## config.mk

```make
export PLATFORM = asap7
export DESIGN_NAME = wb_port_arbiter
export DESIGN_NICKNAME = d
export VERILOG_FILES = /design/src/rtl/wb_pkg.sv /design/src/rtl/wb_fifo.sv /design/src/rtl/wb_port_arbiter.sv
export SDC_FILE = /design/constraint.sdc
export NUM_CORES = 1
export LEC_CHECK = 0
export ABC_AREA = 1
export BUFFER_PORTS_ARGS = -buffer_cell BUFx2_ASAP7_75t_R
export CAP_MARGIN = 5
export CORE_MARGIN = 1
export CORE_UTILIZATION = 56
export CORNER = WC
export CTS_CLUSTER_SIZE = 16
export DETAILED_ROUTE_END_ITERATION = 10
export GPL_ROUTABILITY_DRIVEN = 0
export PLACE_DENSITY_LB_ADDON = 0.08
export SETUP_SLACK_MARGIN = 30.0
export SLEW_MARGIN = 20
export SYNTH_ARGS = -nofsm -noshare
export SYNTH_HDL_FRONTEND = slang
export SYNTH_SLANG_ARGS = --single-unit
```

## constraint.sdc

```tcl
# times in ps, capacitances in fF
create_clock -name clk -period 880 [get_ports clk]
set_input_delay 44 -clock clk [delete_from_list [all_inputs] [get_ports clk]]
set_output_delay 44 -clock clk [all_outputs]
set_load 2 [all_outputs]
```

## src/rtl/wb_pkg.sv

```systemverilog
// Shared widths, source-select codes, occupancy states and buffer entry type
// for the writeback port arbiter.
package wb_pkg;

   localparam int WB_DATA_W = 32;
   localparam int WB_ADDR_W = 5;

   localparam logic WB_SRC_ALU = 1'b0;
   localparam logic WB_SRC_MEM = 1'b1;

   typedef enum logic [1:0] {
      ST_EMPTY   = 2'd0,
      ST_PENDING = 2'd1,
      ST_FULL    = 2'd2
   } wbState_e;

   typedef struct packed {
      logic [WB_ADDR_W-1:0] rd;
      logic [WB_DATA_W-1:0] data;
   } wbEntry_t;

endpackage

```

## src/rtl/wb_fifo.sv

```systemverilog
// In-order holding buffer for deferred ALU results, with a per-slot rd match
// vector. Building with WB_FWD_EN adds a youngest-match forwarding lookup.
module wb_fifo #(
   parameter int DEPTH  = 4,
   parameter int DATA_W = 32,
   parameter int ADDR_W = 5
)(
   input  logic                    clk,
   input  logic                    rst_n,
   input  logic                    push,
   input  logic                    pop,
   input  logic [ADDR_W-1:0]       pushRd,
   input  logic [DATA_W-1:0]       pushData,
   input  logic [ADDR_W-1:0]       queryRd,
   output logic                    empty,
   output logic                    full,
   output logic [$clog2(DEPTH):0]  count,
   output logic [ADDR_W-1:0]       headRd,
   output logic [DATA_W-1:0]       headData,
   output logic [DEPTH-1:0]        matchVec
`ifdef WB_FWD_EN
   ,
   input  logic [ADDR_W-1:0]       fwdRs,
   output logic                    fwdHit,
   output logic [DATA_W-1:0]       fwdData
`endif
);

   localparam int IDX_W = $clog2(DEPTH);
   localparam int PTR_W = IDX_W + 1;

   logic [PTR_W-1:0]  wrPtr;
   logic [PTR_W-1:0]  rdPtr;
   logic [ADDR_W-1:0] rdMem   [DEPTH];
   logic [DATA_W-1:0] dataMem [DEPTH];
   logic [DEPTH-1:0]  slotValid;

   // Pointers carry one extra wrap bit so full and empty stay distinguishable.
   assign count    = wrPtr - rdPtr;
   assign empty    = (wrPtr == rdPtr);
   assign full     = ((wrPtr ^ rdPtr) == {1'b1, {IDX_W{1'b0}}});
   assign headRd   = rdMem[rdPtr[IDX_W-1:0]];
   assign headData = dataMem[rdPtr[IDX_W-1:0]];

   always_ff @(posedge clk or negedge rst_n) begin
      if (!rst_n) begin
         wrPtr <= '0;
         rdPtr <= '0;
      end else begin
         if (push) wrPtr <= wrPtr + 1'b1;
         if (pop)  rdPtr <= rdPtr + 1'b1;
      end
   end

   always_ff @(posedge clk) begin
      if (push) begin
         rdMem[wrPtr[IDX_W-1:0]]   <= pushRd;
         dataMem[wrPtr[IDX_W-1:0]] <= pushData;
      end
   end

   // A slot is live when its distance from the head is below the occupancy.
   for (genvar gi = 0; gi < DEPTH; gi++) begin : gSlot
      logic [IDX_W-1:0] age;
      assign age           = IDX_W'(gi) - rdPtr[IDX_W-1:0];
      assign slotValid[gi] = ({1'b0, age} < count);
      assign matchVec[gi]  = slotValid[gi] && (rdMem[gi] == queryRd);
   end

`ifdef WB_FWD_EN
   logic [IDX_W-1:0] fwdSlot;

   // Walk oldest to youngest so the last hit is the most recent value.
   always_comb begin
      fwdHit  = 1'b0;
      fwdData = '0;
      fwdSlot = '0;
      for (int k = 0; k < DEPTH; k++) begin
         fwdSlot = rdPtr[IDX_W-1:0] + IDX_W'(k);
         if (slotValid[fwdSlot] && (fwdRs != '0) && (rdMem[fwdSlot] == fwdRs)) begin
            fwdHit  = 1'b1;
            fwdData = dataMem[fwdSlot];
         end
      end
   end
`endif

endmodule

```

## src/rtl/wb_port_arbiter.sv

```systemverilog
// Arbitrates the register-file write port between load returns and ALU results,
// deferring losing ALU results in wb_fifo. WB_FWD_EN exposes a buffer forwarding port.
module wb_port_arbiter
   import wb_pkg::*;
#(
   parameter int DEPTH  = 4,
   parameter int DATA_W = WB_DATA_W,
   parameter int ADDR_W = WB_ADDR_W
)(
   input  logic              clk,
   input  logic              rst_n,
   input  logic              alu_valid,
   input  logic [ADDR_W-1:0] alu_rd,
   input  logic [DATA_W-1:0] alu_data,
   input  logic              ld_valid,
   input  logic [ADDR_W-1:0] ld_rd,
   input  logic [DATA_W-1:0] ld_data,
   output logic              alu_stall,
   output logic              rf_we,
   output logic [ADDR_W-1:0] rf_waddr,
   output logic [DATA_W-1:0] rf_wdata,
   output logic              wb_src
`ifdef WB_FWD_EN
   ,
   input  logic [ADDR_W-1:0] fwd_rs,
   output logic              fwd_hit,
   output logic [DATA_W-1:0] fwd_data
`endif
);

   localparam int CNT_W = $clog2(DEPTH) + 1;

   wbState_e          stateReg;
   wbState_e          stateNext;

   logic              aluAcc;
   logic              ldLive;
   logic              squash;
   logic              ldWin;
   logic              popHead;
   logic              bypass;
   logic              push;

   logic              fifoEmpty;
   logic              fifoFull;
   logic [CNT_W-1:0]  count;
   logic [CNT_W-1:0]  countNext;
   logic [ADDR_W-1:0] headRd;
   logic [DATA_W-1:0] headData;
   logic [DEPTH-1:0]  ldMatch;

   logic              weNext;
   logic              srcNext;
   logic [ADDR_W-1:0] addrNext;
   logic [DATA_W-1:0] dataNext;

   wb_fifo #(
      .DEPTH   (DEPTH),
      .DATA_W  (DATA_W),
      .ADDR_W  (ADDR_W)
   ) uFifo (
      .clk      (clk),
      .rst_n    (rst_n),
      .push     (push),
      .pop      (popHead),
      .pushRd   (alu_rd),
      .pushData (alu_data),
      .queryRd  (ld_rd),
      .empty    (fifoEmpty),
      .full     (fifoFull),
      .count    (count),
      .headRd   (headRd),
      .headData (headData),
      .matchVec (ldMatch)
`ifdef WB_FWD_EN
      ,
      .fwdRs    (fwd_rs),
      .fwdHit   (fwd_hit),
      .fwdData  (fwd_data)
`endif
   );

   // A load is older than anything buffered or arriving alongside it, so any
   // younger write to the same rd makes the load value dead.
   always_comb begin
      aluAcc   = alu_valid && !alu_stall && (alu_rd != '0);
      ldLive   = ld_valid && (ld_rd != '0);
      squash   = ldLive && ((|ldMatch) || (aluAcc && (alu_rd == ld_rd)));
      ldWin    = ldLive && !squash;
      popHead  = !ldWin && !fifoEmpty;
      bypass   = !ldWin && fifoEmpty && aluAcc;
      push     = aluAcc && !bypass && !fifoFull;

      weNext   = 1'b0;
      srcNext  = wb_src;
      addrNext = rf_waddr;
      dataNext = rf_wdata;
      if (ldWin) begin
         weNext   = 1'b1;
         srcNext  = WB_SRC_MEM;
         addrNext = ld_rd;
         dataNext = ld_data;
      end else if (popHead) begin
         weNext   = 1'b1;
         srcNext  = WB_SRC_ALU;
         addrNext = headRd;
         dataNext = headData;
      end else if (bypass) begin
         weNext   = 1'b1;
         srcNext  = WB_SRC_ALU;
         addrNext = alu_rd;
         dataNext = alu_data;
      end
   end

   assign countNext = count + CNT_W'(push) - CNT_W'(popHead);

   always_comb begin
      stateNext = stateReg;
      unique case (stateReg)
         ST_EMPTY: begin
            if (push && !popHead) stateNext = ST_PENDING;
         end
         ST_PENDING: begin
            if (countNext == CNT_W'(DEPTH))  stateNext = ST_FULL;
            else if (countNext == '0)        stateNext = ST_EMPTY;
         end
         ST_FULL: begin
            if (popHead) stateNext = ST_PENDING;
         end
         default: stateNext = ST_EMPTY;
      endcase
   end

   always_ff @(posedge clk or negedge rst_n) begin
      if (!rst_n) begin
         stateReg  <= ST_EMPTY;
         rf_we     <= 1'b0;
         rf_waddr  <= '0;
         rf_wdata  <= '0;
         wb_src    <= WB_SRC_ALU;
         alu_stall <= 1'b0;
      end else begin
         stateReg  <= stateNext;
         rf_we     <= weNext;
         rf_waddr  <= addrNext;
         rf_wdata  <= dataNext;
         wb_src    <= srcNext;
         alu_stall <= (stateNext == ST_FULL);
      end
   end

endmodule

```

=== Yosys cells after proc, flatten, opt, wreduce, memory -nomap -nowiden ===
Memory sizes are Yosys's and may differ from the RTL's.
Cells that the tools add are included.

* Register bits: 48
* Bits in latches: 0
* RAM bits: 148
* Bits in read-only memories: 0
* Bits of input ports: 78
* Output and inout bits: 40
* Memories kept: 2

* Add/subtract/negate cells: 9
* Multiply operators: 0
* Div/mod/pow operators: 0
* $lt $le $gt $ge: 4
* Eq/ne operators: 11
* Shift-type cells: 0
* Muxes and demuxes: 19
* Bitwise logic cells: 1
* Reduce and logical (&&, ||, !) cells: 30

{| class="wikitable"
|+ Memories
! memory !! depth !! bits a word !! rd ports !! clocked after memory_dff !! wr ports !! line !! text
|-
| uFifo.dataMem || 4 || 32 || 1 || 0 || 1 || wb_fifo.sv:35 || <nowiki>logic [DATA_W-1:0] dataMem [DEPTH];</nowiki>
|-
| uFifo.rdMem || 4 || 5 || 5 || 0 || 1 || wb_fifo.sv:34 || <nowiki>logic [ADDR_W-1:0] rdMem [DEPTH];</nowiki>
|}

{| class="wikitable"
|+ Operator list
! cell !! count
|-
| 32-bit two-way mux || 3
|-
| 5-bit == test || 5
|-
| 1-bit logical AND || 16
|-
| 5-bit two-way mux || 3
|-
| 2-bit by 3-bit < comparator with 1-bit output || 4
|-
| 5-bit nonzero test || 2
|-
| 1-bit two-way mux || 8
|-
| 2-bit two-way mux || 4
|-
| 1-bit logical NOT || 7
|-
| 3-bit by 1-bit adder with 3-bit output (second input constant) || 2
|-
| 3-bit == test (second input constant) || 2
|-
| 2-bit case mux with 3 select lines || 1
|-
| 2-bit == test (second input constant) || 2
|-
| 4-bit OR reduction || 1
|-
| 1-bit by 2-bit subtractor with 2-bit output (first input constant) || 2
|-
| 2-bit subtractor (first input constant) || 2
|-
| 3-bit by 1-bit adder with 3-bit output || 1
|-
| 3-bit == test || 1
|-
| 3-bit logical NOT || 1
|-
| 3-bit nonzero test || 1
|-
| 3-bit by 1-bit subtractor with 3-bit output || 1
|-
| 3-bit subtractor || 1
|-
| 3-bit bitwise XOR || 1
|-
| 2-bit by 1-bit == test with 1-bit output (second input constant) || 1
|-
| 2 further kinds || 2
|}

=== Depth between registers and ports, before layout ===
Gate-level depths: netlist of the first run.

* Word-level depth: 21
* Depth in mapped cells: 16
* Mapped depth without buffers: 15

=== By module ===
A second synthesis of the first run with hierarchy kept.

* Cells, all modules: 1096
* Area total of the unflattened synthesis: 147.287 um^2

{| class="wikitable"
|+ Modules (own cells, without submodules)
! module !! instances !! cells each !! area an instance (um^2)
|-
| wb_fifo || 1 || 810 || 106.536
|-
| wb_port_arbiter || 1 || 286 || 40.751
|}

=== Least setup slack after synthesis of the first run ===
OpenSTA, ideal clock, no wires.

* Path type: reg-to-reg
* Start: register uFifo.wrPtr[1]
* End: register rf_wdata[4]
* Arrival: 715.4 ps
* Required time: 845.9 ps
* Setup slack: 130.6 ps
* Stages on the path, launching flop included: 15
* Path buffers: 2
* Period minus slack after synthesis: 749.4 ps
* Path through: DFFASRHQNx1 -> BUFx3 -> INVx1 -> FAx1 -> NAND2x1 -> NAND2x1 -> NAND2x1 -> NAND2x1 -> NAND3x1 -> OAI21x1 -> INVx2 -> BUFx4f -> OA21x2 -> AO21x1 -> OA22x2

* Cells in the longest elaborated chain, start to end: 12
* Elaborated cells on any way between the ends: 23

{| class="wikitable"
|+ Ends and longest elaborated chain
! element !! line !! text
|-
| start, declared || wb_fifo.sv:32 || <nowiki>logic [PTR_W-1:0] wrPtr;</nowiki>
|-
| start signal, assigned || wb_fifo.sv:50 || <nowiki>if (push) wrPtr <= wrPtr + 1'b1;</nowiki>
|-
| 3-bit subtractor || wb_fifo.sv:39 || <nowiki>assign count = wrPtr - rdPtr;</nowiki>
|-
| 2-bit by 3-bit < comparator with 1-bit output || wb_fifo.sv:66 || <nowiki>assign slotValid[gi] = ({1'b0, age} < count);</nowiki>
|-
| 1-bit logical AND || wb_fifo.sv:67 || <nowiki>assign matchVec[gi] = slotValid[gi] && (rdMem[gi] == queryRd);</nowiki>
|-
| 4-bit OR reduction || wb_port_arbiter.sv:88 || <nowiki>squash = ldLive && ((|ldMatch) || (aluAcc && (alu_rd == ld_rd)));</nowiki>
|-
| 1-bit logical OR || wb_port_arbiter.sv:88 ||
|-
| 1-bit logical AND || wb_port_arbiter.sv:88 ||
|-
| 1-bit logical NOT || wb_port_arbiter.sv:89 || <nowiki>ldWin = ldLive && !squash;</nowiki>
|-
| 1-bit logical AND || wb_port_arbiter.sv:89 ||
|-
| 1-bit logical NOT || wb_port_arbiter.sv:90, wb_port_arbiter.sv:91 ||
|-
| 1-bit logical AND (on tied branches) || wb_port_arbiter.sv:90, wb_port_arbiter.sv:91 ||
|-
| 32-bit two-way mux or 1-bit logical AND (tied branches) || wb_port_arbiter.sv:103, wb_port_arbiter.sv:91 ||
|-
| 32-bit two-way mux or 3-bit nonzero test (tied branches) || -- ||
|-
| end signal, assigned || wb_port_arbiter.sv:147 || <nowiki>rf_wdata <= dataNext;</nowiki>
|-
| end, declared || wb_port_arbiter.sv:21 || <nowiki>output logic [DATA_W-1:0] rf_wdata,</nowiki>
|}

Parallel ways exist; a longest one is shown, timed or not.
A chain may end at the register's enable or synchronous reset.

=== Final worst setup path of the first run ===
* Start: register uFifo.wrPtr[0]
* End: memory uFifo.dataMem[1][16]

* Cells in the longest elaborated chain, start to end: 16
* Elaborated cells on any way between the ends: 26

{| class="wikitable"
|+ Ends and longest elaborated chain
! element !! line !! text
|-
| 3-bit subtractor || wb_fifo.sv:39 ||
|-
| 2-bit by 3-bit < comparator with 1-bit output || wb_fifo.sv:66 ||
|-
| 1-bit logical AND || wb_fifo.sv:67 ||
|-
| 4-bit OR reduction || wb_port_arbiter.sv:88 ||
|-
| 1-bit logical OR || wb_port_arbiter.sv:88 ||
|-
| 1-bit logical AND || wb_port_arbiter.sv:88 ||
|-
| 1-bit logical NOT || wb_port_arbiter.sv:89 ||
|-
| 1-bit logical AND || wb_port_arbiter.sv:89 ||
|-
| 1-bit logical NOT || wb_port_arbiter.sv:91 || <nowiki>bypass = !ldWin && fifoEmpty && aluAcc;</nowiki>
|-
| 1-bit logical AND (2 in series) || wb_port_arbiter.sv:91 ||
|-
| 1-bit logical NOT || wb_port_arbiter.sv:92 || <nowiki>push = aluAcc && !bypass && !fifoFull;</nowiki>
|-
| 1-bit logical AND (2 in series) || wb_port_arbiter.sv:92 ||
|-
| 1-bit two-way mux || wb_fifo.sv:56 || <nowiki>if (push) begin</nowiki>
|-
| 1-bit two-way mux (not written as such) || wb_fifo.sv:58 || <nowiki>dataMem[wrPtr[IDX_W-1:0]] <= pushData;</nowiki>
|-
| end, declared || wb_fifo.sv:35 ||
|}

Parallel ways exist; a longest one is shown, timed or not.

==> report_table.html, run 1 <==
<table>
<tr><th>Metric</th><th>Value</th></tr>
<tr><th colspan="2">Worst setup path</th></tr>
<tr><td>Data arrival time of the critical path</td><td>890 ps</td></tr>
<tr><td>Nature of the critical path endpoint</td><td>flop</td></tr>
<tr><td>Max FO, Critical Path</td><td>32</td></tr>
<tr><td>WS Path Type</td><td>flop to flop</td></tr>
<tr><td>Source of the worst register-to-register timing path</td><td>uFifo.wrPtr[0]$_DFFE_PN0P_</td></tr>
<tr><td>Sort of element at the start of the critical path</td><td>flop</td></tr>
<tr><td>Required time of the critical path</td><td>996 ps</td></tr>
<tr><td>Worst setup path startpoint</td><td>uFifo.wrPtr[0]$_DFFE_PN0P_</td></tr>
<tr><th colspan="2">CTS</th></tr>
<tr><td>Number of hold buffers added after CTS</td><td>109</td></tr>
<tr><td>Worst-case clock buffer depth</td><td>2</td></tr>
<tr><td>Post-CTS Repair Setup Buffers</td><td>0</td></tr>
<tr><td>Clock insertion delay at the later pin of the skew report</td><td>127 ps</td></tr>
<tr><td>CTS resizes</td><td>0</td></tr>
<tr><td>Clock tree from TritonCTS</td><td>done</td></tr>
<tr><td>CTS clock-pin slew for the worst setup and hold paths</td><td>31 ps</td></tr>
<tr><td>CTS H-Tree Depth</td><td>4</td></tr>
<tr><td>Num CTS Buffers</td><td>17</td></tr>
<tr><td>Clock sink count</td><td>195</td></tr>
<tr><td>Root Buffer Master</td><td>BUFx4</td></tr>
<tr><th colspan="2">Synth</th></tr>
<tr><td>Yosys reg bits</td><td>about 200</td></tr>
<tr><td>Dominant combinational cell family by area after synthesis</td><td>compound AO/OA/AOI/OAI gates</td></tr>
<tr><td>Part of the Yosys area used for sequential elements</td><td>42.3%</td></tr>
<tr><td>Post-synthesis simple-gate area fraction</td><td>13.7%</td></tr>
<tr><td>Share of synthesized cell area in full adder, half adder and majority cells</td><td>0.283%</td></tr>
<tr><td>Post-synthesis cell count</td><td>1086</td></tr>
<tr><td>Fraction of post-synthesis cell area in the top cell type by area</td><td>30.0%</td></tr>
<tr><td>Syn avg cell area</td><td>0.133 um^2</td></tr>
<tr><td>Synth Cell Area</td><td>144 um^2</td></tr>
<tr><td>Largest cells by area after synthesis</td><td>DFFHQNx1 30%, AO21x1 16%, DFFASRHQNx1 12%, NOR2x1 10%, INVx1 3.9%</td></tr>
<tr><td>Parity-gate share of the synthesized area counting xor and xnor cells</td><td>4.13%</td></tr>
<tr><td>Unique cell type count in the Yosys netlist</td><td>34</td></tr>
<tr><td>Share of the synthesized area in compound gates (AO/OA/AOI/OAI)</td><td>30.0%</td></tr>
<tr><td>Cell type with the largest total area after synthesis</td><td>DFFHQNx1</td></tr>
<tr><td>Yosys synthesis warning count</td><td>1</td></tr>
<tr><th colspan="2">Routing</th></tr>
<tr><td>Final antenna-violating net count</td><td>0</td></tr>
<tr><td>Number of DRC markers after the initial detailed-route iteration</td><td>around 210</td></tr>
<tr><td>Average routed wire per standard cell</td><td>~2.0 um</td></tr>
<tr><td>Count of unresolved DRC violations after routing</td><td>0</td></tr>
<tr><td>Via-per-instance ratio</td><td>6.88</td></tr>
<tr><td>Via count</td><td>~10000</td></tr>
<tr><td>Total wirelength of the detailed-routed design</td><td>2880 um</td></tr>
<tr><td>Number of optimization iterations in the first detailed-route pass</td><td>4</td></tr>
<tr><th colspan="2">Layout</th></tr>
<tr><td>Final standard cell area without fillers</td><td>between 150 and 200 um^2</td></tr>
<tr><td>Final Net Count</td><td>approximately 1400</td></tr>
<tr><td>Ant. Diodes</td><td>0</td></tr>
<tr><td>Fraction of final layout cells with drive strength greater than 1</td><td>31.0%</td></tr>
<tr><td>Area Growth Syn to Fin</td><td>16.0%</td></tr>
<tr><th colspan="2">Place</th></tr>
<tr><td>Detailed-placement wirelength estimate</td><td>1770 um</td></tr>
<tr><td>IO Port Bufs</td><td>roughly 120</td></tr>
<tr><td>Cell area reported after detailed placement</td><td>152 um^2</td></tr>
<tr><th colspan="2">Power</th></tr>
<tr><td>Largest vdd supply drop</td><td>between 0.004 and 0.005 V</td></tr>
<tr><td>Cell area power density</td><td>7960 nW/um^2</td></tr>
<tr><td>Leakage power figure</td><td>1720 nW</td></tr>
<tr><th colspan="2">Global route</th></tr>
<tr><td>Via count of the first global-routing pass</td><td>roughly 9300</td></tr>
<tr><td>GRT Residual Overflow</td><td>0</td></tr>
<tr><td>First-pass GRT wire length</td><td>4620 um</td></tr>
<tr><td>All-layer global routing usage</td><td>between 10% and 20%</td></tr>
<tr><td>Pin count of the biggest net entering global routing</td><td>just under 60</td></tr>
<tr><th colspan="2">Timing</th></tr>
<tr><td>Pin slew with the least headroom to its limit</td><td>between 200 and 250 ps</td></tr>
<tr><td>Fin crit period</td><td>slightly below 800 ps</td></tr>
<tr><td>Worst setup skew after layout</td><td>10.7 ps</td></tr>
<tr><td>Count of final setup violators</td><td>0</td></tr>
<tr><td>Fin crit share</td><td>87.9%</td></tr>
<tr><td>Final hold viol count</td><td>0</td></tr>
<tr><td>Max-slew violation count</td><td>0</td></tr>
<tr><td>Unrepaired setup endpoints after global routing</td><td>no</td></tr>
<tr><td>Worst slew margin relative to its limit</td><td>approximately a quarter</td></tr>
<tr><td>Highest Clock Rate</td><td>1290 MHz</td></tr>
<tr><td>Setup TNS</td><td>0 ps</td></tr>
<tr><th colspan="2">Hold path</th></tr>
<tr><td>Min-delay worst type</td><td>primary input to flop</td></tr>
<tr><td>Hold_sp</td><td>ld_rd[1]</td></tr>
<tr><th colspan="2">Die</th></tr>
<tr><td>Floorplan core area</td><td>255 um^2</td></tr>
<tr><td>Area of the die</td><td>325 um^2</td></tr>
<tr><td>Width of the chip</td><td>between 15 and 20 um</td></tr>
<tr><td>Vertical extent of the die</td><td>about 18 um</td></tr>
<tr><td>Number of core rows</td><td>59</td></tr>
<tr><td>Initial Utilization</td><td>56.6%</td></tr>
<tr><td>Top Ports</td><td>118</td></tr>
<tr><th colspan="2">Outcome</th></tr>
<tr><td>Run status</td><td>completed</td></tr>
<tr><th colspan="2">Flow run</th></tr>
<tr><td>MaxCap Viol Count</td><td>0</td></tr>
</table>
## cells in the mapped netlist, drive strengths merged
cell / instances
NOR2: 172
NAND3: 7
AO22: 37
DFFASRHQN: 47
AND3: 5
OAI21: 11
AOI21: 39
TIEHI: 1
INV: 132
DFFHQN: 148
NOR3: 2
AO21: 262
AOI22: 1
AO221: 1
XNOR2: 5
OA21: 38
FA: 2
BUF: 79
OA22: 37
AND2: 5
OR3: 6
XOR2: 32
NAND2: 17
## cell usage in the layout, fill, tap and decap left out, types with 3 or more instances in the layout
| cell | instances |
|---|---|
| TIEHIx1 | 47 |
| AO21x1 | 262 |
| NOR2x1 | 171 |
| OAI21x1 | 11 |
| OR3x1 | 6 |
| BUFx6f | 3 |
| AOI21x1 | 39 |
| INVx2 | 3 |
| OA21x2 | 38 |
| BUFx2 | 250 |
| NAND3x1 | 6 |
| XOR2x2 | 31 |
| BUFx5 | 4 |
| OA22x2 | 37 |
| INVx5 | 3 |
| NAND2x1 | 16 |
| DFFHQNx1 | 148 |
| AND2x2 | 5 |
| BUFx10 | 17 |
| AO22x1 | 37 |
| INVx1 | 128 |
| INVx6 | 4 |
| DFFASRHQNx1 | 47 |
| BUFx3 | 5 |
| AND3x1 | 4 |
| XNOR2x2 | 5 |
## power breakdown
part | internal [W] | switching, W
combinational | 0.000363 | 0.000330
clock | 0.0000776 | 0.0000824
sequential | 0.000404 | 0.0000715
total | 0.000845 | 0.000484
## sequential cells by signal, summed over array words and instances (netlist names)
| register | count |
|---|---|
| uFifo.rdMem | 20 |
| uFifo.rdPtr | 3 |
| alu_stall | 1 |
| uFifo.dataMem | 128 |
| rf_waddr | 5 |
| rf_wdata | 32 |
| uFifo.wrPtr | 3 |
| stateReg | 1 |
| rf_we | 1 |
| wb_src | 1 |
## layer usage
metal	wire length (um)	GRT usage [%]	vias up
M1	-	-	4022
M2	1190	27.3	5499
M3	1350	21.3	465
M4	256	2.44	87
M5	92	2.42	0
M6	0	0	0
M7	0	0	-
## worst max-delay path, cell delays in order (launching register included)
cell and delay, ps:
DFFASRHQNx1 124, NAND2x2 51, FAx1 59, INVx1 49, XOR2x1 48, NAND2x1 21, NAND2x1 36, NAND3x2 31
AOI21x1 70, AND3x1 63, BUFx2 117, NOR2x1 43, AO21x1 40
## area by class of cell
type                       count  area [um^2]
clock buffer                  20         3.81
clock inverter                12         2.19
fill                        1386         87.5
inverter                     132         5.85
multi-input combinational    679         69.3
sequential                   195         61.0
tap                          118         3.44
tie                           47         2.06
timing repair buffer         262         19.6
## per-stage QoR
stage / cells / worst slack (ps) / total power (W) / utilization, % / hold slack, ps
after floorplan: 1132 / 131 / 0.00109 / - / 15.8
after global placement: 1310 / 138 / 0.00116 / 59.7 / 77.8
after detailed placement: 1310 / 117 / 0.00117 / 59.7 / 77.6
after CTS: 1451 / 110 / 0.00133 / 65.2 / 0.807
after global routing: 1465 / 75.7 / 0.00138 / 65.6 / 0.138
final: 1465 / 106 / 0.00133 / 65.6 / 5.16
## worst paths after layout
check | to | slack, ps | depth (start not counted)
setup / recovery | uFifo.dataMem[1][16]$_DFFE_PP_ | 106 | 12
hold / removal | rf_waddr[1]$_DFFE_PN0P_ | 5 | 3
setup reg to reg | uFifo.dataMem[1][16]$_DFFE_PP_ | 106 | 12
hold reg to reg | wb_src$_DFFE_PN0P_ | 102 | 2
max in group asynchronous | rf_wdata[20]$_DFFE_PN0P_ | 796 | 4
min in group asynchronous | rf_we$_DFF_PN0_ | 10 | 4
## cells by family (layout without fill, tap and decap cells)
family          Yosys count  after routing
flops                   195            195
xor+xnor                 37             37
fa+ha+maj                 2              2
other cells               1             47
buf+inv                 211            426
simple gates            214            214
compound gates          426            426
Power figures use the tool's default switching activity.
==> run 2, diff against run 1 <==
ABC_AREA = unset   (was 1)
==> report_table.html, run 2 <==
<table>
<tr><th>Metric</th><th>Value</th></tr>
<tr><th colspan="2">Routing</th></tr>
<tr><td>Average routed wire per standard cell</td><td>2.03 um (was 1.97 um)</td></tr>
<tr><td>Count of unresolved DRC violations after routing</td><td>0 (unchanged)</td></tr>
<tr><td>WL M2</td><td>1370 um (was 1190 um)</td></tr>
<tr><td>Number of optimization iterations in the first detailed-route pass</td><td>4 (unchanged)</td></tr>
<tr><td>M3 WL post-DR</td><td>1390 um (was 1350 um)</td></tr>
<tr><td>Number of DRC markers after the initial detailed-route iteration</td><td>305 (was 214)</td></tr>
<tr><td>Via-per-instance ratio</td><td>7.04 (was 6.88)</td></tr>
<tr><td>Via count</td><td>10900 (was 10100)</td></tr>
<tr><td>Total wirelength of the detailed-routed design</td><td>3160 um (was 2880 um)</td></tr>
<tr><td>Final antenna-violating net count</td><td>0 (unchanged)</td></tr>
<tr><td>Length of routed M4 wiring</td><td>342 um (was 256 um)</td></tr>
<tr><th colspan="2">Synth</th></tr>
<tr><td>Synth async-reset ratio</td><td>24.1% (unchanged)</td></tr>
<tr><td>Post-synth top flop</td><td>DFFHQNx1 (unchanged)</td></tr>
<tr><td>Cell type with the largest total area after synthesis</td><td>DFFHQNx1 (unchanged)</td></tr>
<tr><td>Yosys reg bits</td><td>195 (unchanged)</td></tr>
<tr><td>Library cell with the highest instance count after synthesis</td><td>NAND2x1 (was AO21x1)</td></tr>
<tr><td>Share of the synthesized area in compound gates (AO/OA/AOI/OAI)</td><td>25.3% (was 30.0%)</td></tr>
<tr><td>Unique cell type count in the Yosys netlist</td><td>40 (was 34)</td></tr>
<tr><td>List of most frequent post-synthesis cells</td><td>158 x NAND2x1, 148 x DFFHQNx1, 124 x INVx1 (was 262 x AO21x1, 171 x NOR2x1, 148 x DFFHQNx1)</td></tr>
<tr><td>Post-synthesis cell count</td><td>1156 (was 1086)</td></tr>
<tr><td>Yosys synthesis warning count</td><td>1 (unchanged)</td></tr>
<tr><td>Share of synthesized cell area in full adder, half adder and majority cells</td><td>0.271% (was 0.283%)</td></tr>
<tr><td>Parity-gate share of the synthesized area counting xor and xnor cells</td><td>3.98% (was 4.13%)</td></tr>
<tr><td>Dominant combinational cell family by area after synthesis</td><td>compound AO/OA/AOI/OAI gates (unchanged)</td></tr>
<tr><td>Fraction of post-synthesis cell area in the top cell type by area</td><td>28.7% (was 30.0%)</td></tr>
<tr><td>Part of the Yosys area used for sequential elements</td><td>40.5% (was 42.3%)</td></tr>
<tr><td>Post-synthesis simple-gate area fraction</td><td>19.9% (was 13.7%)</td></tr>
<tr><td>Synth Cell Area</td><td>151 um^2 (was 144 um^2)</td></tr>
<tr><td>Largest cells by area after synthesis</td><td>DFFHQNx1 29%, DFFASRHQNx1 12%, NAND2x1 9.2%, OA211x2 8.7%, AO21x1 7.1% (was DFFHQNx1 30%, AO21x1 16%, DFFASRHQNx1 12%, NOR2x1 10%, INVx1 3.9%)</td></tr>
<tr><td>Syn avg cell area</td><td>0.130 um^2 (was 0.133 um^2)</td></tr>
<tr><th colspan="2">CTS</th></tr>
<tr><td>Clock sink count</td><td>195 (unchanged)</td></tr>
<tr><td>Root Buffer Master</td><td>BUFx4 (unchanged)</td></tr>
<tr><td>CTS resizes</td><td>0 (unchanged)</td></tr>
<tr><td>CTS H-Tree Depth</td><td>4 (unchanged)</td></tr>
<tr><td>CTS clock-pin slew for the worst setup and hold paths</td><td>29 ps (was 31 ps)</td></tr>
<tr><td>Clock tree from TritonCTS</td><td>done (unchanged)</td></tr>
<tr><td>Clock insertion delay at the later pin of the skew report</td><td>127 ps (about the same)</td></tr>
<tr><td>Worst-case clock buffer depth</td><td>2 (unchanged)</td></tr>
<tr><td>Num CTS Buffers</td><td>17 (unchanged)</td></tr>
<tr><td>Post-CTS Repair Setup Buffers</td><td>0 (unchanged)</td></tr>
<tr><td>Number of hold buffers added after CTS</td><td>141 (was 109)</td></tr>
<tr><th colspan="2">Global route</th></tr>
<tr><td>Via count of the first global-routing pass</td><td>9627 (was 9286)</td></tr>
<tr><td>Pin count of the biggest net entering global routing</td><td>95 (was 59)</td></tr>
<tr><td>First-pass GRT wire length</td><td>4970 um (was 4620 um)</td></tr>
<tr><td>All-layer global routing usage</td><td>11.2% (was 10.9%)</td></tr>
<tr><td>GRT Residual Overflow</td><td>0 (unchanged)</td></tr>
<tr><th colspan="2">Layout</th></tr>
<tr><td>Commonest cells after routing, fill and taps aside</td><td>286 x BUFx2, 158 x NAND2x1, 148 x DFFHQNx1, 123 x INVx1, 123 x AO21x1 (was 262 x AO21x1, 250 x BUFx2, 171 x NOR2x1, 148 x DFFHQNx1, 128 x INVx1)</td></tr>
<tr><td>Final standard cell area without fillers</td><td>176 um^2 (was 167 um^2)</td></tr>
<tr><td>Final Net Count</td><td>1502 (was 1414)</td></tr>
<tr><td>Fraction of final layout cells with drive strength greater than 1</td><td>37.1% (was 31.0%)</td></tr>
<tr><td>Area Growth Syn to Fin</td><td>16.8% (was 16.0%)</td></tr>
<tr><td>Ant. Diodes</td><td>0 (unchanged)</td></tr>
<tr><td>Most common cell after layout, fill and taps aside</td><td>BUFx2 (was AO21x1)</td></tr>
<tr><td>Flip-flop count of the largest register after layout</td><td>128 (unchanged)</td></tr>
<tr><th colspan="2">Die</th></tr>
<tr><td>Vertical extent of the die</td><td>18.4 um (was 18.0 um)</td></tr>
<tr><td>Number of core rows</td><td>60 (was 59)</td></tr>
<tr><td>Initial Utilization</td><td>56.8% (was 56.6%)</td></tr>
<tr><td>Floorplan core area</td><td>265 um^2 (was 255 um^2)</td></tr>
<tr><td>Top Ports</td><td>118 (unchanged)</td></tr>
<tr><td>Area of the die</td><td>338 um^2 (was 325 um^2)</td></tr>
<tr><td>Width of the chip</td><td>18.4 um (was 18.0 um)</td></tr>
<tr><th colspan="2">Timing</th></tr>
<tr><td>Max-slew violation count</td><td>0 (unchanged)</td></tr>
<tr><td>Fin crit share</td><td>85.4% (was 87.9%)</td></tr>
<tr><td>Final hold viol count</td><td>0 (unchanged)</td></tr>
<tr><td>Fin crit period</td><td>752 ps (was 774 ps)</td></tr>
<tr><td>Worst hold slack after final layout</td><td>2.26 ps (was 5.16 ps)</td></tr>
<tr><td>Worst setup skew after layout</td><td>9.17 ps (was 10.7 ps)</td></tr>
<tr><td>Setup TNS</td><td>0 ps (unchanged)</td></tr>
<tr><td>Pin slew with the least headroom to its limit</td><td>238 ps (was 242 ps)</td></tr>
<tr><td>Worst slew margin relative to its limit</td><td>25.7% (was 24.3%)</td></tr>
<tr><td>Unrepaired setup endpoints after global routing</td><td>no (unchanged)</td></tr>
<tr><td>Highest Clock Rate</td><td>1330 MHz (was 1290 MHz)</td></tr>
<tr><td>Count of final setup violators</td><td>0 (unchanged)</td></tr>
<tr><th colspan="2">Worst setup path</th></tr>
<tr><td>Nature of the critical path endpoint</td><td>flop (unchanged)</td></tr>
<tr><td>Sort of element at the start of the critical path</td><td>flop (unchanged)</td></tr>
<tr><td>Worst R2R Path Depth</td><td>10 (was 12)</td></tr>
<tr><td>Required time of the critical path</td><td>997 ps (was 996 ps)</td></tr>
<tr><td>Max FO, Critical Path</td><td>46 (was 32)</td></tr>
<tr><td>Data arrival time of the critical path</td><td>868 ps (was 890 ps)</td></tr>
<tr><td>WS Path Type</td><td>flop to flop (unchanged)</td></tr>
<tr><th colspan="2">Power</th></tr>
<tr><td>Largest vdd supply drop</td><td>0.00525 V (was 0.00415 V)</td></tr>
<tr><td>Cell area power density</td><td>8250 nW/um^2 (was 7960 nW/um^2)</td></tr>
<tr><td>Leakage power figure</td><td>1790 nW (was 1720 nW)</td></tr>
<tr><th colspan="2">Flow run</th></tr>
<tr><td>MaxCap Viol Count</td><td>0 (unchanged)</td></tr>
<tr><th colspan="2">Hold path</th></tr>
<tr><td>Number of cells on the worst hold path</td><td>4 (was 3)</td></tr>
<tr><td>Min-delay worst type</td><td>primary input to flop (unchanged)</td></tr>
<tr><th colspan="2">Place</th></tr>
<tr><td>Detailed-placement wirelength estimate</td><td>1940 um (was 1770 um)</td></tr>
<tr><td>Cell area reported after detailed placement</td><td>157 um^2 (was 152 um^2)</td></tr>
<tr><td>IO Port Bufs</td><td>117 (unchanged)</td></tr>
<tr><th colspan="2">Outcome</th></tr>
<tr><td>Run status</td><td>completed (unchanged)</td></tr>
</table>
## run 2: cell types whose count changed after synthesis, sizes merged, moves of 23 or more
cell	change
OA22	-37
OAI21	+26
XOR2	-23
OR3	+34
AO21	-138
OA211	+112
NAND2	+141
AO22	-36
XNOR2	+23
AND3	+42
NOR2	-96
## run 2: path summary, 6_finish.rpt
kind	from	end	slack [ps]
max in group asynchronous	rst_n	uFifo.wrPtr[1]$_DFFE_PN0P_	790
min in group asynchronous	rst_n	rf_wdata[20]$_DFFE_PN0P_	4
min reg2reg	rf_waddr[2]$_DFFE_PN0P_	rf_waddr[2]$_DFFE_PN0P_	83
min	ld_rd[3]	rf_waddr[3]$_DFFE_PN0P_	2
max reg2reg	uFifo.rdPtr[0]$_DFFE_PN0P_	uFifo.dataMem[1][29]$_DFFE_PP_	128
max	uFifo.rdPtr[0]$_DFFE_PN0P_	uFifo.dataMem[1][29]$_DFFE_PP_	128
## run 2: per-layer routing
metal | global-route usage, % | part of all wire, %
M7 | 0 | 0
M6 | 0 | 0
M5 | 2.26 | 2.1
M4 | 2.62 | 11
M3 | 19.7 | 44
M2 | 30.9 | 43
## run 2: final cells by class
cell class / instances / area (um^2)
clock buffer: 20 / 4.45
multi-input combinational: 736 / 74.5
tap: 120 / 3.50
sequential: 195 / 61.0
tie: 47 / 2.06
timing repair buffer: 298 / 22.5
fill: 1423 / 89.2
inverter: 127 / 5.61
clock inverter: 12 / 2.26
## run 2: kinds of logic after synthesis
group / Yosys count
compound gates: 361
simple gates: 336
buf+inv: 224
flops: 195
xor+xnor: 37
fa+ha+maj: 2
other cells: 1
## run 2: stage by stage
stage / worst slack (ps) / total power [W] / utilization [%] / std cells
6_report: 128 / 0.00145 / 66.4 / 1555
2_1_floorplan: 104 / 0.00118 / - / 1202
4_1_cts: 147 / 0.00145 / 65.7 / 1538
3_3_place_gp: 166 / 0.00126 / 59.3 / 1365
3_5_place_dp: 155 / 0.00127 / 59.3 / 1365
5_1_grt: 102 / 0.00151 / 66.4 / 1555
## run 2: critical path: stages, from the launching register on
cell and delay (ps):
DFFASRHQNx1 96, BUFx2 130, AO32x1 72, AO21x1 26, AO21x1 28, AND3x2 51, AO21x2 76, AND3x1 82
BUFx6f 74, NOR2x1 35, AO21x1 38
## run 2: where the power goes
group / leakage, nW / switching (W) / internal [W]
Combinational: 1100 / 0.000398 / 0.000405
Sequential: 572 / 0.0000740 / 0.000398
Clock: 116 / 0.0000827 / 0.0000915
==> run 3, diff against run 2 <==
==> constraint.sdc (replaced) <==
# times in ps, capacitances in fF
create_clock -name clk -period 880 [get_ports clk]
set_input_delay 88 -clock clk [delete_from_list [all_inputs] [get_ports clk]]
set_output_delay 88 -clock clk [all_outputs]
set_load 2 [all_outputs]
==> report_table.html, run 3 (synthesis gave the netlist of run 2 again) <==
<table>
<tr><th>Metric</th><th>Value</th></tr>
<tr><th colspan="2">Global route</th></tr>
<tr><td>Via count of the first global-routing pass</td><td>9212 (was 9627)</td></tr>
<tr><td>Pin count of the biggest net entering global routing</td><td>95 (unchanged)</td></tr>
<tr><td>First-pass GRT wire length</td><td>4710 um (was 4970 um)</td></tr>
<tr><td>GRT Residual Overflow</td><td>0 (unchanged)</td></tr>
<tr><td>All-layer global routing usage</td><td>10.6% (was 11.2%)</td></tr>
<tr><th colspan="2">Power</th></tr>
<tr><td>Largest vdd supply drop</td><td>0.00454 V (was 0.00525 V)</td></tr>
<tr><td>Leakage power figure</td><td>1660 nW (was 1790 nW)</td></tr>
<tr><td>Cell area power density</td><td>8660 nW/um^2 (was 8250 nW/um^2)</td></tr>
<tr><th colspan="2">Worst setup path</th></tr>
<tr><td>Data arrival time of the critical path</td><td>869 ps (was 868 ps)</td></tr>
<tr><td>Setup slack on the worst flop-to-flop path</td><td>128 ps (about the same)</td></tr>
<tr><td>Ordered cell list for the critical path</td><td>FAx1 &gt; AO22x1 &gt; AO21x1 &gt; AO21x1 &gt; AND3x2 &gt; AO21x2 &gt; AND3x1 &gt; BUFx6f &gt; NOR2x1 &gt; AO21x1 (was BUFx2 &gt; AO32x1 &gt; AO21x1 &gt; AO21x1 &gt; AND3x2 &gt; AO21x2 &gt; AND3x1 &gt; BUFx6f &gt; NOR2x1 &gt; AO21x1)</td></tr>
<tr><td>Cell mode on critical path</td><td>AO21x1 (unchanged)</td></tr>
<tr><td>Max FO, Critical Path</td><td>46 (unchanged)</td></tr>
<tr><td>Cell family with the largest share of critical-path delay</td><td>compound AO/OA/AOI/OAI gates (unchanged)</td></tr>
<tr><td>Worst Path Buf+Inv</td><td>1 (was 2)</td></tr>
<tr><td>Crit-path max cell delay</td><td>134 ps (was 130 ps)</td></tr>
<tr><td>WS Path Type</td><td>flop to flop (unchanged)</td></tr>
<tr><td>Nature of the critical path endpoint</td><td>flop (unchanged)</td></tr>
<tr><td>Required time of the critical path</td><td>997 ps (about the same)</td></tr>
<tr><td>Worst path slowest cell</td><td>DFFASRHQNx1 (was BUFx2)</td></tr>
<tr><td>Sort of element at the start of the critical path</td><td>flop (unchanged)</td></tr>
<tr><th colspan="2">Layout</th></tr>
<tr><td>Commonest cells after routing, fill and taps aside</td><td>158 x NAND2x1, 150 x BUFx2, 148 x DFFHQNx1, 123 x INVx1, 123 x AO21x1 (was 286 x BUFx2, 158 x NAND2x1, 148 x DFFHQNx1, 123 x INVx1, 123 x AO21x1)</td></tr>
<tr><td>Ant. Diodes</td><td>0 (unchanged)</td></tr>
<tr><td>Flip-flop count of the largest register after layout</td><td>128 (unchanged)</td></tr>
<tr><td>Most common cell after layout, fill and taps aside</td><td>NAND2x1 (was BUFx2)</td></tr>
<tr><td>Final Net Count</td><td>1366 (was 1502)</td></tr>
<tr><td>Area Growth Syn to Fin</td><td>10.3% (was 16.8%)</td></tr>
<tr><td>Fraction of final layout cells with drive strength greater than 1</td><td>30.5% (was 37.1%)</td></tr>
<tr><th colspan="2">Die</th></tr>
<tr><td>Floorplan core area</td><td>265 um^2 (unchanged)</td></tr>
<tr><td>Number of core rows</td><td>60 (unchanged)</td></tr>
<tr><td>Initial Utilization</td><td>56.8% (unchanged)</td></tr>
<tr><td>Top Ports</td><td>118 (unchanged)</td></tr>
<tr><td>Width of the chip</td><td>18.4 um (unchanged)</td></tr>
<tr><td>Vertical extent of the die</td><td>18.4 um (unchanged)</td></tr>
<tr><td>Area of the die</td><td>338 um^2 (unchanged)</td></tr>
<tr><th colspan="2">Routing</th></tr>
<tr><td>Average routed wire per standard cell</td><td>2.09 um (was 2.03 um)</td></tr>
<tr><td>Count of unresolved DRC violations after routing</td><td>0 (unchanged)</td></tr>
<tr><td>Number of DRC markers after the initial detailed-route iteration</td><td>234 (was 305)</td></tr>
<tr><td>Length of routed M4 wiring</td><td>250 um (was 342 um)</td></tr>
<tr><td>WL M2</td><td>1320 um (was 1370 um)</td></tr>
<tr><td>Total wirelength of the detailed-routed design</td><td>2960 um (was 3160 um)</td></tr>
<tr><td>Via-per-instance ratio</td><td>7.30 (was 7.04)</td></tr>
<tr><td>Number of optimization iterations in the first detailed-route pass</td><td>4 (unchanged)</td></tr>
<tr><td>M3 WL post-DR</td><td>1330 um (was 1390 um)</td></tr>
<tr><td>Final antenna-violating net count</td><td>0 (unchanged)</td></tr>
<tr><td>Via count</td><td>10400 (was 10900)</td></tr>
<tr><th colspan="2">CTS</th></tr>
<tr><td>Number of hold buffers added after CTS</td><td>2 (was 141)</td></tr>
<tr><td>Worst-case clock buffer depth</td><td>2 (unchanged)</td></tr>
<tr><td>Num CTS Buffers</td><td>17 (unchanged)</td></tr>
<tr><td>Clock insertion delay at the later pin of the skew report</td><td>127 ps (about the same)</td></tr>
<tr><td>Root Buffer Master</td><td>BUFx4 (unchanged)</td></tr>
<tr><td>Clock tree from TritonCTS</td><td>done (unchanged)</td></tr>
<tr><td>Clock sink count</td><td>195 (unchanged)</td></tr>
<tr><td>Post-CTS Repair Setup Buffers</td><td>0 (unchanged)</td></tr>
<tr><td>CTS H-Tree Depth</td><td>4 (unchanged)</td></tr>
<tr><td>CTS clock-pin slew for the worst setup and hold paths</td><td>28 ps (was 29 ps)</td></tr>
<tr><td>CTS resizes</td><td>0 (unchanged)</td></tr>
<tr><th colspan="2">Timing</th></tr>
<tr><td>Highest Clock Rate</td><td>1330 MHz (about the same)</td></tr>
<tr><td>Fin crit share</td><td>85.4% (about the same)</td></tr>
<tr><td>Setup TNS</td><td>0 ps (unchanged)</td></tr>
<tr><td>Fin crit period</td><td>752 ps (about the same)</td></tr>
<tr><td>Worst hold slack after final layout</td><td>6.61 ps (was 2.26 ps)</td></tr>
<tr><td>Final hold viol count</td><td>0 (unchanged)</td></tr>
<tr><td>Pin slew with the least headroom to its limit</td><td>237 ps (was 238 ps)</td></tr>
<tr><td>Count of final setup violators</td><td>0 (unchanged)</td></tr>
<tr><td>Max-slew violation count</td><td>0 (unchanged)</td></tr>
<tr><td>Unrepaired setup endpoints after global routing</td><td>no (unchanged)</td></tr>
<tr><td>Worst slew margin relative to its limit</td><td>25.8% (was 25.7%)</td></tr>
<tr><td>Worst setup skew after layout</td><td>9.33 ps (was 9.17 ps)</td></tr>
<tr><th colspan="2">Outcome</th></tr>
<tr><td>Run status</td><td>completed (unchanged)</td></tr>
<tr><th colspan="2">Hold path</th></tr>
<tr><td>Min-delay worst type</td><td>primary input to flop (unchanged)</td></tr>
<tr><th colspan="2">Place</th></tr>
<tr><td>IO Port Bufs</td><td>117 (unchanged)</td></tr>
<tr><td>Detailed-placement wirelength estimate</td><td>1950 um (was 1940 um)</td></tr>
<tr><th colspan="2">Flow run</th></tr>
<tr><td>MaxCap Viol Count</td><td>0 (unchanged)</td></tr>
</table>
==> run 3: per-stage QoR <==
stage | std cells | instance area [um^2] | utilization [%] | total power, W | setup WS, ps
floorplan | 1202 | 153 | - | 0.00118 | 104
global placement | 1365 | 157 | 59.3 | 0.00126 | 164
detailed placement | 1365 | 157 | 59.3 | 0.00127 | 157
CTS | 1399 | 164 | 62.0 | 0.00144 | 143
global route | 1419 | 166 | 62.7 | 0.00150 | 99.7
finish | 1419 | 166 | 62.7 | 0.00144 | 128
==> run 3: cell type report <==
type | instances | area [um^2]
inverters | 127 | 5.61
tie cells | 47 | 2.06
multi-input cells | 736 | 74.5
clock buffers | 20 | 4.45
clock inverters | 12 | 2.46
repair buffers | 162 | 12.6
fillers | 1484 | 98.9
well taps | 120 | 3.50
flip-flops and latches | 195 | 61.0
==> run 3: routing by layer <==
layer | vias up | GRT usage (%) | part of all wire (%)
M1 | 4051 | - | -
M2 | 5694 | 28.7 | 45
M3 | 542 | 19.0 | 45
M4 | 70 | 2.34 | 8.4
M5 | 0 | 2.10 | 2.1
M6 | 0 | 0 | 0
M7 | - | 0 | 0
==> run 3: path summary, 6_finish.rpt <==
path	startpoint	depth (start not counted)	endpoint
worst max-delay path	uFifo.rdPtr[1]$_DFFE_PN0P_	10	uFifo.dataMem[1][22]$_DFFE_PP_
worst min-delay path	alu_data[26]	2	uFifo.dataMem[1][26]$_DFFE_PP_
worst max register to register	uFifo.rdPtr[1]$_DFFE_PN0P_	10	uFifo.dataMem[1][22]$_DFFE_PP_
worst min register to register	rf_waddr[0]$_DFFE_PN0P_	1	rf_waddr[0]$_DFFE_PN0P_
max in group asynchronous	rst_n	3	uFifo.wrPtr[1]$_DFFE_PN0P_
min in group asynchronous	rst_n	3	rf_wdata[20]$_DFFE_PN0P_
==> run 3: report_power, final <==
group          switching, W  internal, W
Combinational      0.000394     0.000399
Sequential        0.0000738     0.000398
Clock             0.0000816    0.0000912
Total              0.000550     0.000888
